$ cat config.mk
export PLATFORM = ihp-sg13g2
export DESIGN_NAME = req_priority_arbiter
export DESIGN_NICKNAME = d
export VERILOG_FILES = /design/src/rtl/req_priority_arbiter.sv
export SDC_FILE = /design/constraint.sdc
export NUM_CORES = 1
export LEC_CHECK = 0
export ABC_AREA = 1
export BUFFER_PORTS_ARGS = -buffer_cell sg13g2_buf_2
export CAP_MARGIN = 0
export CORE_UTILIZATION = 40
export CTS_CLUSTER_DIAMETER = 150
export DETAILED_ROUTE_END_ITERATION = 16
export PLACE_DENSITY = 0.68
export SYNTH_ARGS = -nofsm -noshare
export SYNTH_HDL_FRONTEND = slang
export SYNTH_SLANG_ARGS = --single-unit
$ cat constraint.sdc
create_clock -name clk -period 0.9 [get_ports clk]
set_input_delay 0 -clock clk [delete_from_list [all_inputs] [get_ports clk]]
set_output_delay 0 -clock clk [all_outputs]
set_load 0.05 [all_outputs]
$ cat src/rtl/req_priority_arbiter.sv
// ---------------------------------------------------------------------------
// req_priority_arbiter
//
// Shares one downstream resource among 8 requesters. A winner is chosen by
// 8:1 priority selection, holds the grant until it pulses done, drops its
// request, or uses up its hold budget, and then the arbiter spends one dead
// cycle (RELEASE) before the next grant can appear.
//
// Index encoding: req[7] is index 0 (highest fixed priority), req[0] is
// index 7 (lowest).
//
// Optional feature (compile-time macro ARB_ROUND_ROBIN_EN):
//   undefined : fixed priority, req[7] always highest.
//   defined   : rotating priority. rr_ptr (index space) names the index that
//               is searched first; after every grant ends it moves to the
//               index just past the finished winner.
//
// Parameters:
//   MAX_HOLD  cycles a single grant may be held before forced release (1..255)
//   CNT_W     width of the hold counter, 2**CNT_W > MAX_HOLD
//
// Ports:
//   clk        system clock, rising edge
//   rst_n      asynchronous active-low reset
//   req[7:0]   request vector, held high while wanting/owning the resource
//   done       one-cycle end-of-transaction pulse from the holder
//   gnt[7:0]   registered one-hot grant, zero when idle
//   gnt_idx    encoded index of the granted bit (bit 7 -> 0 ... bit 0 -> 7)
//   gnt_valid  high exactly when gnt is non-zero
//   timeout    one-cycle pulse when a grant is forcibly released
// ---------------------------------------------------------------------------
module req_priority_arbiter #(
    parameter int MAX_HOLD = 16,
    parameter int CNT_W    = 8
) (
    input  logic       clk,
    input  logic       rst_n,
    input  logic [7:0] req,
    input  logic       done,
    output logic [7:0] gnt,
    output logic [2:0] gnt_idx,
    output logic       gnt_valid,
    output logic       timeout
);

    typedef enum logic [1:0] {
        IDLE    = 2'd0,
        GRANT   = 2'd1,
        RELEASE = 2'd2
    } state_t;

    localparam logic [CNT_W-1:0] HOLD_LAST = CNT_W'(MAX_HOLD - 1);

    state_t           state;
    logic [CNT_W-1:0] hold_cnt;
    logic [7:0]       req_idx;
    logic [2:0]       sel_idx;
    logic [7:0]       sel_onehot;
    logic             holder_req;
    logic             release_now;
    logic             hold_expired;

`ifdef ARB_ROUND_ROBIN_EN
    logic [2:0]       rr_ptr;
`endif

    // Requests re-ordered into index space so that req_idx[0] is req[7].
    always_comb begin
        req_idx = 8'h00;
        for (int i = 0; i < 8; i++) begin
            req_idx[i] = req[7 - i];
        end
    end

    // Winner selection. Loops run from the lowest priority slot upward so
    // that the last assignment made belongs to the highest priority request.
`ifdef ARB_ROUND_ROBIN_EN
    always_comb begin
        logic [2:0] probe;
        sel_idx = 3'd0;
        probe   = 3'd0;
        for (int k = 7; k >= 0; k--) begin
            probe = rr_ptr + 3'(k);
            if (req_idx[probe]) begin
                sel_idx = probe;
            end
        end
    end
`else
    always_comb begin
        sel_idx = 3'd0;
        for (int i = 7; i >= 0; i--) begin
            if (req_idx[i]) begin
                sel_idx = 3'(i);
            end
        end
    end
`endif

    assign sel_onehot = 8'b1000_0000 >> sel_idx;

    // The holder's own request bit, found through the registered index.
    assign holder_req   = req[3'd7 - gnt_idx];
    assign hold_expired = (hold_cnt == HOLD_LAST);
    assign release_now  = done || !holder_req || hold_expired;

    // Single state machine with registered outputs. timeout is a default-low
    // pulse that is only raised when the hold budget alone ends the grant.
    always_ff @(posedge clk or negedge rst_n) begin
        if (!rst_n) begin
            state     <= IDLE;
            gnt       <= 8'h00;
            gnt_idx   <= 3'd0;
            gnt_valid <= 1'b0;
            timeout   <= 1'b0;
            hold_cnt  <= '0;
`ifdef ARB_ROUND_ROBIN_EN
            rr_ptr    <= 3'd0;
`endif
        end else begin
            timeout <= 1'b0;
            case (state)
                IDLE, RELEASE: begin
                    if (|req) begin
                        gnt       <= sel_onehot;
                        gnt_idx   <= sel_idx;
                        gnt_valid <= 1'b1;
                        hold_cnt  <= '0;
                        state     <= GRANT;
                    end else begin
                        gnt       <= 8'h00;
                        gnt_idx   <= 3'd0;
                        gnt_valid <= 1'b0;
                        state     <= IDLE;
                    end
                end
                GRANT: begin
                    hold_cnt <= hold_cnt + CNT_W'(1);
                    if (release_now) begin
                        gnt       <= 8'h00;
                        gnt_idx   <= 3'd0;
                        gnt_valid <= 1'b0;
                        timeout   <= !done && holder_req;
                        state     <= RELEASE;
`ifdef ARB_ROUND_ROBIN_EN
                        rr_ptr    <= gnt_idx + 3'd1;
`endif
                    end
                end
                default: begin
                    gnt       <= 8'h00;
                    gnt_idx   <= 3'd0;
                    gnt_valid <= 1'b0;
                    state     <= IDLE;
                end
            endcase
        end
    end

endmodule

==> results of run 1 <==
## synth_stat cells, types with 2 or more instances
master | instances | area [um^2]
a21oi_1 | 6 | 54.4
and2_1 | 2 | 18.1
o21ai_1 | 10 | 90.7
inv_1 | 20 | 109
nand2_2 | 2 | 21.8
dfrbpq_1 | 22 | 1080
nand4_1 | 11 | 120
nor2_2 | 3 | 32.7
nor2_1 | 8 | 58.1
nand3_1 | 13 | 118
nand2b_1 | 2 | 18.1
nand2_1 | 46 | 334
## timing repair
action                                 CTS  global route
endpoints found under the hold margin    1             0
hold buffers                             1             0
pin swaps                                1             8
gates cloned                             0             0
gates resized for setup                  7            14
setup endpoints to repair               12            22
setup buffers                            4             4
## layer usage
metal   routed length [um]  vias to the layer above
Metal5                   0                        -
Metal2                2600                      545
Metal4                 216                        0
Metal1                   -                      648
Metal3                1760                       40
## logic make-up after synthesis
family,count (synthesis),synth area share
AOI/OAI and AO/OA,17,0.0742
and+or+nand+nor,91,0.357
buffers and inverters,24,0.0683
DFF,22,0.501
## power groups by stage
stage	combinational (W)	clock, W	sequential [W]
6_report	0.000944	0.000441	0.00161
5_1_grt	0.00103	0.000490	0.00162
4_1_cts	0.000849	0.000447	0.00160
3_5_place_dp	0.000807	0	0.00162
3_3_place_gp	0.000786	0	0.00162
2_1_floorplan	0.000384	0	0.00175
## flip-flops by register name (all words and copies together), names as in the netlist
| signal | flops |
|---|---|
| gnt | 8 |
| hold_cnt | 8 |
| gnt_idx | 3 |
| state | 2 |
| timeout | 1 |
## final cells by class
cell class	count	area, um^2	share of cell area
inverter	21	127	0.0452
clock buffer	6	79.8	0.0284
sequential	22	1080	0.386
multi-input combinational	108	965	0.344
timing repair buffer	58	543	0.193
clock inverter	2	10.9	0.00388
## metrics by stage
stage          area (um^2)  std cells  setup TNS, ns
3_3_place_gp          2560        200        -0.0288
3_5_place_dp          2560        200         -0.243
4_1_cts               2720        213        -0.0559
6_report              2810        217         -0.528
5_1_grt               2810        217          -1.71
2_1_floorplan         2180        154         -0.546
## worst max-delay path, cell delays in order, from the launching register on
cell      delay (ns)
dfrbpq_2        0.24
inv_4           0.04
nand2_2         0.05
nand3_1         0.05
nand2_1         0.07
a21oi_2         0.11
buf_8           0.11
nand4_1         0.12
nand2_1         0.05
## final timing paths
check / startpoint / depth (start not counted) / to
setup reg to reg: gnt_idx[2]$_DFFE_PN0P_ / 8 / gnt[1]$_DFFE_PN0P_
max in group asynchronous: rst_n / 2 / gnt_idx[2]$_DFFE_PN0P_
hold / removal: rst_n / 1 / hold_cnt[7]$_DFFE_PN0P_
min in group clk: req[7] / 4 / gnt_idx[0]$_DFFE_PN0P_
setup / recovery: gnt_idx[2]$_DFFE_PN0P_ / 8 / gnt[1]$_DFFE_PN0P_
hold reg to reg: gnt[5]$_DFFE_PN0P_ / 2 / gnt[5]$_DFFE_PN0P_
==> impl_metrics.csv, run 1 <==
group,metric,value,unit
sta,post-route-period-util,1.07,
outcome,failed_checks,"setup timing",
route,route.detailed.wl_per_inst,21.1,um
clocking,clkTransAtPathRegs,0.04,ns
clocking,root_buffer,"buf_4",
clocking,tritoncts,"done",
sta,finalSetupViolations,14,
clocking,clkSinkCount,22,
layout,layout.nets,227,
placement,place.detailed.hpwl,3.43,mm
layout,leading_cell_types_in_the_layout_fill_and_taps_excluded,"39 x nand2_1, 31 x buf_2, 23 x buf_1",
sta,grt_setup_unrepaired,"yes",
sta,maxSlewViolCount,0,
clocking,numCtsBuffers,5,
power,power.internal,0.00214,W
logic_synthesis,synth_nets,165,
floorplan,initial_core_util,0.411,
sta,pins_over_their_fanout_limit,0,
critical_path,critPathCaptureType,"register",
layout,post_route_cells_drive_above_1_share,0.290,
route,detail-route-antenna-nets,0,
logic_synthesis,synth_seq_cells,22,
clocking,cts_max_level,2,
sta,final_period_minus_worst_setup_slack,0.962,ns
floorplan,standard_cell_core_area,5240,um^2
power,pleak,164,nW
placement,port_buffers,23,
critical_path,critPathLaunchType,"register",
power,power.net_switching,0.000852,W
power,combinationalPowerShare,0.315,
layout,antenna_cells_inserted,0,
sta,final.setup_skew,0.00424,ns
sta,final.hold.worst_slack,0.0482,ns
global_routing,global_routing_usage_on_metal3,0.0776,
sta,final-hold-violation-count,0,
logic_synthesis,syn_area_per_cell,14.0,um^2
critical_path,critPathKind,"register to register",
route,routed-via-count,1233,
logic_synthesis,synth_cells,154,
layout,layout.core_utilization,0.536,
placement,gp_congestion,0.472,
logic_synthesis,yosysWarnings,1,
sta,final_worst_setup_slack,-0.0619,ns
floorplan,floorplan.tapcells,0,
power,max-vdd-ir-drop,4.70,mV
route,drc_errors_left,0,
logic_synthesis,synth_cell_type_count,21,
clocking,cts_buffer_depth,2,
floorplan,std_cell_rows,19,
min_path,worstHoldPathType,"primary input to asynchronous set/reset pin",
placement,placement_setup_slack,-0.0360,ns
power,clockPowerShare,0.147,
critical_path,critPathRequiredTime,0.98,ns
outcome,run_status,"complete, but fails checks",
logic_synthesis,post_synthesis_instance_area,2150,um^2
logic_synthesis,seq_area_frac_synth,0.501,
route,detail_route.wirelength,4.58,mm
sta,max_slew.worst_pin.slew,0.216,ns
global_routing,grt_first_pass_wirelength,7.48,mm
power,share_seq_of_total_power,0.537,
route,drt_iter0_drc,43,
route,drt_pass1_iterations,4,
power,switching_share,0.285,
critical_path,arrival,1.04,ns
critical_path,reg2reg_setup_slack,-0.06,ns
clocking,clk_latency,0.19,ns
global_routing,grt_overflow,0,
global_routing,grt_use_total,0.0563,
global_routing,grt_max_degree,9,
power,design_power_total,0.00299,W
layout,layout_commonest_cell,"nand2_1",
global_routing,groute.layer.metal4.usage,0.00488,
sta,worst_slew_margin_rel,0.914,
global_routing,grt_antenna_before_repair,0,
floorplan,ioPinCount,24,
global_routing,gr-usage-metal2,0.154,
layout,area_delta_synth_final,30.5,%
floorplan,height_of_the_die,108,um
global_routing,grt_busiest_layer,"Metal2",
run,max_cap_viols,0,
power,power_density,1070,nW/um^2
layout,fill_cells,317,
route,route.detailed.vias_per_inst,5.68,
critical_path,critical_path.max_fanout,8,
floorplan,die_width,108,um
global_routing,first_global_vias,1232,
sta,achievable-frequency,1040,MHz
floorplan,dieArea,11700,um^2
logic_synthesis,postSynth.topFlopCell,"dfrbpq_1",
Note: power is estimated with default switching activity, not from simulation.
==> run 2: changes to the inputs <==
--- a/config.mk
+++ b/config.mk
@@ -5,7 +5,7 @@
 export SDC_FILE = /design/constraint.sdc
 export NUM_CORES = 1
 export LEC_CHECK = 0
-export ABC_AREA = 1
+export ABC_AREA = 0
 export BUFFER_PORTS_ARGS = -buffer_cell sg13g2_buf_2
 export CAP_MARGIN = 0
 export CORE_UTILIZATION = 40
==> run 2 against run 1 <==
Compared with the run above:
- the flow still finishes with violations (setup timing)
- power fell by 4.3%
- worst hold slack got worse by 0.015 ns
- wire length fell by 7.2%
- via count fell by 9.2%
==> impl_metrics.csv, run 2 <==
group,metric,value,unit
clocking,root_buffer,"buf_4",
power,power_density,1050,nW/um^2
sta,pins_over_their_fanout_limit,0,
sta,final_worst_setup_slack,-0.157,ns
layout,post_route_cells_drive_above_1_share,0.288,
critical_path,crit_path_cell_trace,"mux2_1, nor3_2, nor3_2, and4_2, buf_2, a21o_1",
layout,leading_cell_types_in_the_layout_fill_and_taps_excluded,"33 x buf_2, 24 x buf_1, 20 x dfrbpq_1",
power,power.net_switching,0.000785,W
power,share_seq_of_total_power,0.552,
floorplan,ioPinCount,24,
layout,reg.largest.list,"gnt x8, hold_cnt x8, gnt_idx x3",
min_path,worstHoldPathType,"primary input to register",
outcome,run_status,"complete, but fails checks",
clocking,clkSinkCount,22,
floorplan,initial_core_util,0.433,
power,pleak,153,nW
logic_synthesis,synth_cell_type_count,27,
route,drt_iter0_drc,73,
placement,place.detailed.hpwl,3.21,mm
logic_synthesis,yosysMostFrequentCell,"dfrbpq_1",
critical_path,critical_path_depth,6,
layout,fill_cells,276,
global_routing,grt_max_degree,9,
sta,grt_setup_unrepaired,"yes",
critical_path,slowest_stage,"dfrbpq_2",
critical_path,arrival,1.14,ns
critical_path,r2r_cells,6,
critical_path,critPathMostFrequentCell,"nor3_2",
sta,final.hold.worst_slack,0.0328,ns
layout,layout.core_utilization,0.554,
logic_synthesis,post_synth_most_frequent_cells,"22 x dfrbpq_1, 15 x nor2_1, 12 x a21o_1, 12 x o21ai_1, 10 x nand2_1",
route,routed-via-count,1120,
critical_path,critPathRequiredTime,0.98,ns
logic_synthesis,postSynth.topFlopCell,"dfrbpq_1",
critical_path,critPathCaptureType,"register",
power,max-vdd-ir-drop,7.55,mV
floorplan,dieArea,11700,um^2
critical_path,critPathLaunchType,"register",
logic_synthesis,seq_area_frac_synth,0.505,
route,route.detailed.wl_per_inst,22.2,um
layout,multiInputGateArea,1010,um^2
critical_path,critPathKind,"register to register",
route,route.detailed.vias_per_inst,5.86,
logic_synthesis,synth_top_cell_area_share,0.505,
logic_synthesis,synth_seq_cells,22,
sta,worst_slew_margin_rel,0.924,
power,clockPowerShare,0.157,
layout,layout_commonest_cell,"buf_2",
power,power.internal,0.00208,W
logic_synthesis,syn_area_per_cell,16.8,um^2
global_routing,first_global_vias,1120,
layout,antenna_cells_inserted,0,
sta,final-hold-violation-count,0,
logic_synthesis,post_synthesis_instance_area,2140,um^2
logic_synthesis,synth_nets,138,
sta,post-route-period-util,1.17,
critical_path,cp_top_family,"simple AND/OR/NAND/NOR gates",
run,max_cap_viols,0,
clocking,cts_buffer_depth,2,
route,drc_errors_left,0,
route,drt_pass1_iterations,4,
clocking,clk_latency,0.19,ns
placement,placement_setup_slack,-0.146,ns
floorplan,floorplan.tapcells,0,
power,switching_share,0.274,
global_routing,grt_overflow,0,
layout,area_delta_synth_final,28.0,%
min_path,timing.hold.worst_path_depth,4,
clocking,clkTransAtPathRegs,0.05,ns
sta,maxSlewViolCount,0,
sta,finalSetupViolations,14,
logic_synthesis,yosysWarnings,1,
clocking,tritoncts,"done",
floorplan,std_cell_rows,18,
global_routing,grt_first_pass_wirelength,7.15,mm
route,detail_route.wirelength,4.25,mm
critical_path,worst_path_largest_cell_delay,0.23,ns
floorplan,die_width,108,um
sta,final.setup_skew,0.00576,ns
placement,port_buffers,23,
sta,max_slew.worst_pin.slew,0.190,ns
power,combinationalPowerShare,0.291,
sta,achievable-frequency,946,MHz
layout,sequential_cell_area_in_the_final_layout,1080,um^2
logic_synthesis,synth_cells,127,
placement,gp_congestion,0.470,
global_routing,grt_use_total,0.0546,
critical_path,critical_path.max_fanout,6,
outcome,failed_checks,"setup timing",
global_routing,grt_antenna_before_repair,0,
logic_synthesis,post_synth_main_area_contributors,"dfrbpq_1 50%, a21o_1 7.1%, nor2_1 5.1%, o21ai_1 5.1%, a21oi_1 3.4%",
clocking,cts.hold.buffers_added,0,
layout,layout.nets,201,
floorplan,standard_cell_core_area,4930,um^2
logic_synthesis,post-synth-top-area-cell,"dfrbpq_1",
clocking,cts_max_level,2,
critical_path,critical_path.n_buffers_inverters,1,
route,detail-route-antenna-nets,0,
floorplan,height_of_the_die,108,um
sta,final_period_minus_worst_setup_slack,1.06,ns
clocking,numCtsBuffers,5,
-- run 2: per-layer routing --
metal,up-vias,track usage,routed length (um),share of wire
Metal1,592,-,-,-
Metal3,20,0.0746,1660,0.39
Metal4,0,0,66,0.016
Metal5,-,0,0,0
Metal2,508,0.155,2520,0.59
-- run 2: power by group through the flow --
| stage | Combinational (W) | Clock, W | Sequential [W] |
|---|---|---|---|
| global placement | 0.000763 | 0 | 0.00160 |
| detailed placement | 0.000770 | 0 | 0.00160 |
| finish | 0.000835 | 0.000449 | 0.00158 |
| CTS | 0.000788 | 0.000461 | 0.00158 |
| global route | 0.000919 | 0.000504 | 0.00159 |
| floorplan | 0.000378 | 0 | 0.00174 |
-- run 2: cells by family after synthesis --
family	synth area share
and+or+nand+nor	0.268
xor gates and xnor gates	0.0136
AOI/OAI and AO/OA	0.156
muxes	0.0170
buffers and inverters	0.0408
DFF	0.505
-- run 2: path summary, 6_finish.rpt --
check	start	endpoint	slack, ns
worst max-delay path	gnt_idx[0]$_DFFE_PN0P_	gnt_idx[2]$_DFFE_PN0P_	-0.16
worst min-delay path	done	timeout$_DFF_PN0_	0.03
worst max register to register	gnt_idx[0]$_DFFE_PN0P_	gnt_idx[2]$_DFFE_PN0P_	-0.16
worst min register to register	hold_cnt[5]$_DFFE_PN0P_	hold_cnt[5]$_DFFE_PN0P_	0.30
max in group asynchronous	rst_n	hold_cnt[2]$_DFFE_PN0P_	0.63
min in group asynchronous	rst_n	state[1]$_DFFE_PN0P_	0.05
-- run 2: cell type report --
type                            count  share of cell area
Clock inverter                      2             0.00398
Inverter                            7              0.0146
Sequential cell                    22               0.396
Multi-Input combinational cell     96               0.369
Timing Repair Buffer               58               0.188
Clock buffer                        6              0.0292
-- run 2: metrics by stage --
| stage | setup TNS (ns) | std cells | power, W | cell area [um^2] |
|---|---|---|---|---|
| finish | -1.90 | 191 | 0.00286 | 2730 |
| global route | -2.93 | 191 | 0.00301 | 2730 |
| CTS | -1.70 | 191 | 0.00283 | 2680 |
| detailed placement | -1.73 | 178 | 0.00237 | 2530 |
| global placement | -1.46 | 178 | 0.00236 | 2530 |
| floorplan | -1.75 | 127 | 0.00211 | 2140 |
-- run 2: worst reg2reg max path, delay by kind of cell, from the launching register on --
kind	cells	stage delay, ns
compound gates	1	0.11
simple gates	3	0.32
mux	1	0.17
flops	1	0.23
buf+inv	1	0.11
-- run 2: timing repair --
action / CTS / global route
setup buffers: 5 / 1
pin swaps: 2 / 7
setup endpoints to repair: 15 / 22
resized for setup: 5 / 10
==> run 3: changes to the inputs <==
--- a/config.mk
+++ b/config.mk
@@ -6,7 +6,7 @@
 export NUM_CORES = 1
 export LEC_CHECK = 0
 export ABC_AREA = 0
-export BUFFER_PORTS_ARGS = -buffer_cell sg13g2_buf_2
+export BUFFER_PORTS_ARGS = -buffer_cell sg13g2_buf_4
 export CAP_MARGIN = 0
 export CORE_UTILIZATION = 40
 export CTS_CLUSTER_DIAMETER = 150
==> run 3 against run 2 <==
Compared with the run above:
- worst hold slack got worse by 0.0099 ns
- largest power group unchanged
- critical path depth is the same
- design area up 3.9%
- the run still ends with setup timing unresolved
==> impl_metrics.csv, run 3 (synthesis gave the netlist of run 2 again) <==
group,metric,value,unit
floorplan,initial_core_util,0.433,
sta,maxSlewViolCount,0,
route,detail-route-antenna-nets,0,
sta,grt_setup_unrepaired,"yes",
sta,final_period_minus_worst_setup_slack,1.04,ns
critical_path,r2r_start,"gnt_idx[0]$_DFFE_PN0P_",
layout,fill_cells,263,
global_routing,grt_max_degree,9,
global_routing,first_global_vias,1123,
route,routed-via-count,1108,
clocking,cts_buffer_depth,2,
min_path,worst_hold_startpoint,"done",
route,route.detailed.vias_per_inst,5.86,
floorplan,height_of_the_die,108,um
sta,pins_over_their_fanout_limit,0,
route,detail_route.wirelength,4.34,mm
layout,post_route_cells_drive_above_1_share,0.280,
critical_path,critPathRequiredTime,0.98,ns
layout,sequential_cell_area_in_the_final_layout,1080,um^2
outcome,run_status,"complete, but fails checks",
placement,port_buffers,23,
power,max-vdd-ir-drop,8.14,mV
floorplan,std_cell_rows,18,
route,drc_errors_left,0,
layout,layout_commonest_cell,"buf_4",
global_routing,grt_antenna_before_repair,0,
clocking,clk_latency,0.19,ns
sta,finalSetupViolations,18,
min_path,timing.hold.worst_path_depth,4,
clocking,clkTransAtPathRegs,0.04,ns
sta,achievable-frequency,965,MHz
clocking,clkSinkCount,22,
clocking,cts_max_level,2,
global_routing,grt_overflow,0,
critical_path,critical_path.n_buffers_inverters,1,
floorplan,floorplan.tapcells,0,
route,route.detailed.wl_per_inst,23.0,um
critical_path,cp_top_family,"simple AND/OR/NAND/NOR gates",
layout,multiInputGateArea,1010,um^2
power,pleak,150,nW
min_path,min_to,"timeout$_DFF_PN0_",
sta,post-route-period-util,1.15,
critical_path,critPathCaptureType,"register",
placement,place_area,2660,um^2
floorplan,die_width,108,um
placement,place.detailed.hpwl,3.34,mm
sta,final.setup_skew,0.00289,ns
power,design_power_total,0.00291,W
min_path,worstHoldPathType,"primary input to register",
critical_path,worst_path_largest_cell_delay,0.22,ns
critical_path,slowest_stage,"and4_2",
critical_path,r2r_cells,6,
floorplan,dieArea,11700,um^2
sta,setup_total_neg_slack,-1.76,ns
sta,max_slew.worst_pin.slew,0.193,ns
placement,gp_congestion,0.472,
floorplan,ioPinCount,24,
route,drt_iter0_drc,98,
clocking,root_buffer,"buf_4",
sta,final_worst_setup_slack,-0.136,ns
layout,area_delta_synth_final,32.9,%
floorplan,standard_cell_core_area,4930,um^2
critical_path,crit_path_cell_trace,"mux2_1, nor3_1, nor3_2, and4_2, buf_2, a21o_1",
route,drt_pass1_iterations,4,
critical_path,arrival,1.12,ns
layout,stdcell_area,2840,um^2
sta,worst_slew_margin_rel,0.923,
power,power_density,1020,nW/um^2
layout,leading_cell_types_in_the_layout_fill_and_taps_excluded,"28 x buf_4, 24 x buf_1, 20 x dfrbpq_1",
critical_path,critPathKind,"register to register",
critical_path,critPathLaunchType,"register",
layout,final-instance-count-excl-fill,189,
run,max_cap_viols,0,
layout,antenna_cells_inserted,0,
layout,layout.nets,199,
global_routing,grt_use_total,0.0545,
outcome,failed_checks,"setup timing",
sta,final-hold-violation-count,0,
clocking,numCtsBuffers,5,
critical_path,critical_path.max_fanout,5,
layout,reg.largest.list,"gnt x8, hold_cnt x8, gnt_idx x3",
critical_path,worst_r2r_endpoint,"gnt[0]$_DFFE_PN0P_",
global_routing,grt_first_pass_wirelength,7.17,mm
critical_path,reg2reg_setup_slack,-0.14,ns
placement,place_inst,176,
clocking,tritoncts,"done",
sta,final.hold.worst_slack,0.0229,ns
[run 3: worst max-delay path by stage]
stage,start,endpoint,cells past startpoint
6_report,gnt_idx[0]$_DFFE_PN0P_,gnt[0]$_DFFE_PN0P_,6
5_1_grt,gnt_idx[0]$_DFFE_PN0P_,gnt[2]$_DFFE_PN0P_,7
4_1_cts,gnt_idx[0]$_DFFE_PN0P_,gnt[2]$_DFFE_PN0P_,6
3_5_place_dp,gnt_idx[0]$_DFFE_PN0P_,gnt_idx[0]$_DFFE_PN0P_,7
3_3_place_gp,gnt_idx[0]$_DFFE_PN0P_,gnt[3]$_DFFE_PN0P_,7
2_1_floorplan,gnt_idx[0]$_DFFE_PN0P_,gnt_idx[2]$_DFFE_PN0P_,6
[run 3: what timing repair did]
| action | CTS | global route |
|---|---|---|
| setup buffers | 3 | 3 |
| endpoints found under the setup margin | 15 | 20 |
| resized for setup | 4 | 8 |
| pin swaps | 7 | 3 |
| endpoints found under the hold margin | 0 | 0 |
| hold buffers | 0 | 0 |
[run 3: area by class of cell]
cell class,count,share of cell area
inverters,7,0.0141
multi-input cells,96,0.354
repair buffers,56,0.219
clock inverters,2,0.00384
clock buffers,6,0.0281
flip-flops and latches,22,0.381
[run 3: per-stage QoR]
| step | setup slack, ns | util |
|---|---|---|
| after CTS | -0.123 | 0.565 |
| after global placement | -0.111 | 0.539 |
| after detailed placement | -0.120 | 0.539 |
| after global routing | -0.220 | 0.575 |
| final | -0.136 | 0.575 |
| after floorplan | -0.157 | - |
[run 3: power by group]
group          total [W]  switching [W]  internal, W
clock           0.000447       0.000223     0.000224
combinational   0.000883       0.000512     0.000371
sequential       0.00158      0.0000563      0.00152
total            0.00291       0.000791      0.00212
[run 3: routing by layer]
metal,track usage,routed length (um)
Metal2,0.159,2650
Metal3,0.0710,1580
Metal4,0,110
Metal5,0,0
[run 3: tightest hold or removal path, stage by stage]
cell	delay, ns
buf_4	0.07
nor2_1	0.04
nand3_1	0.04
nor2_1	0.03
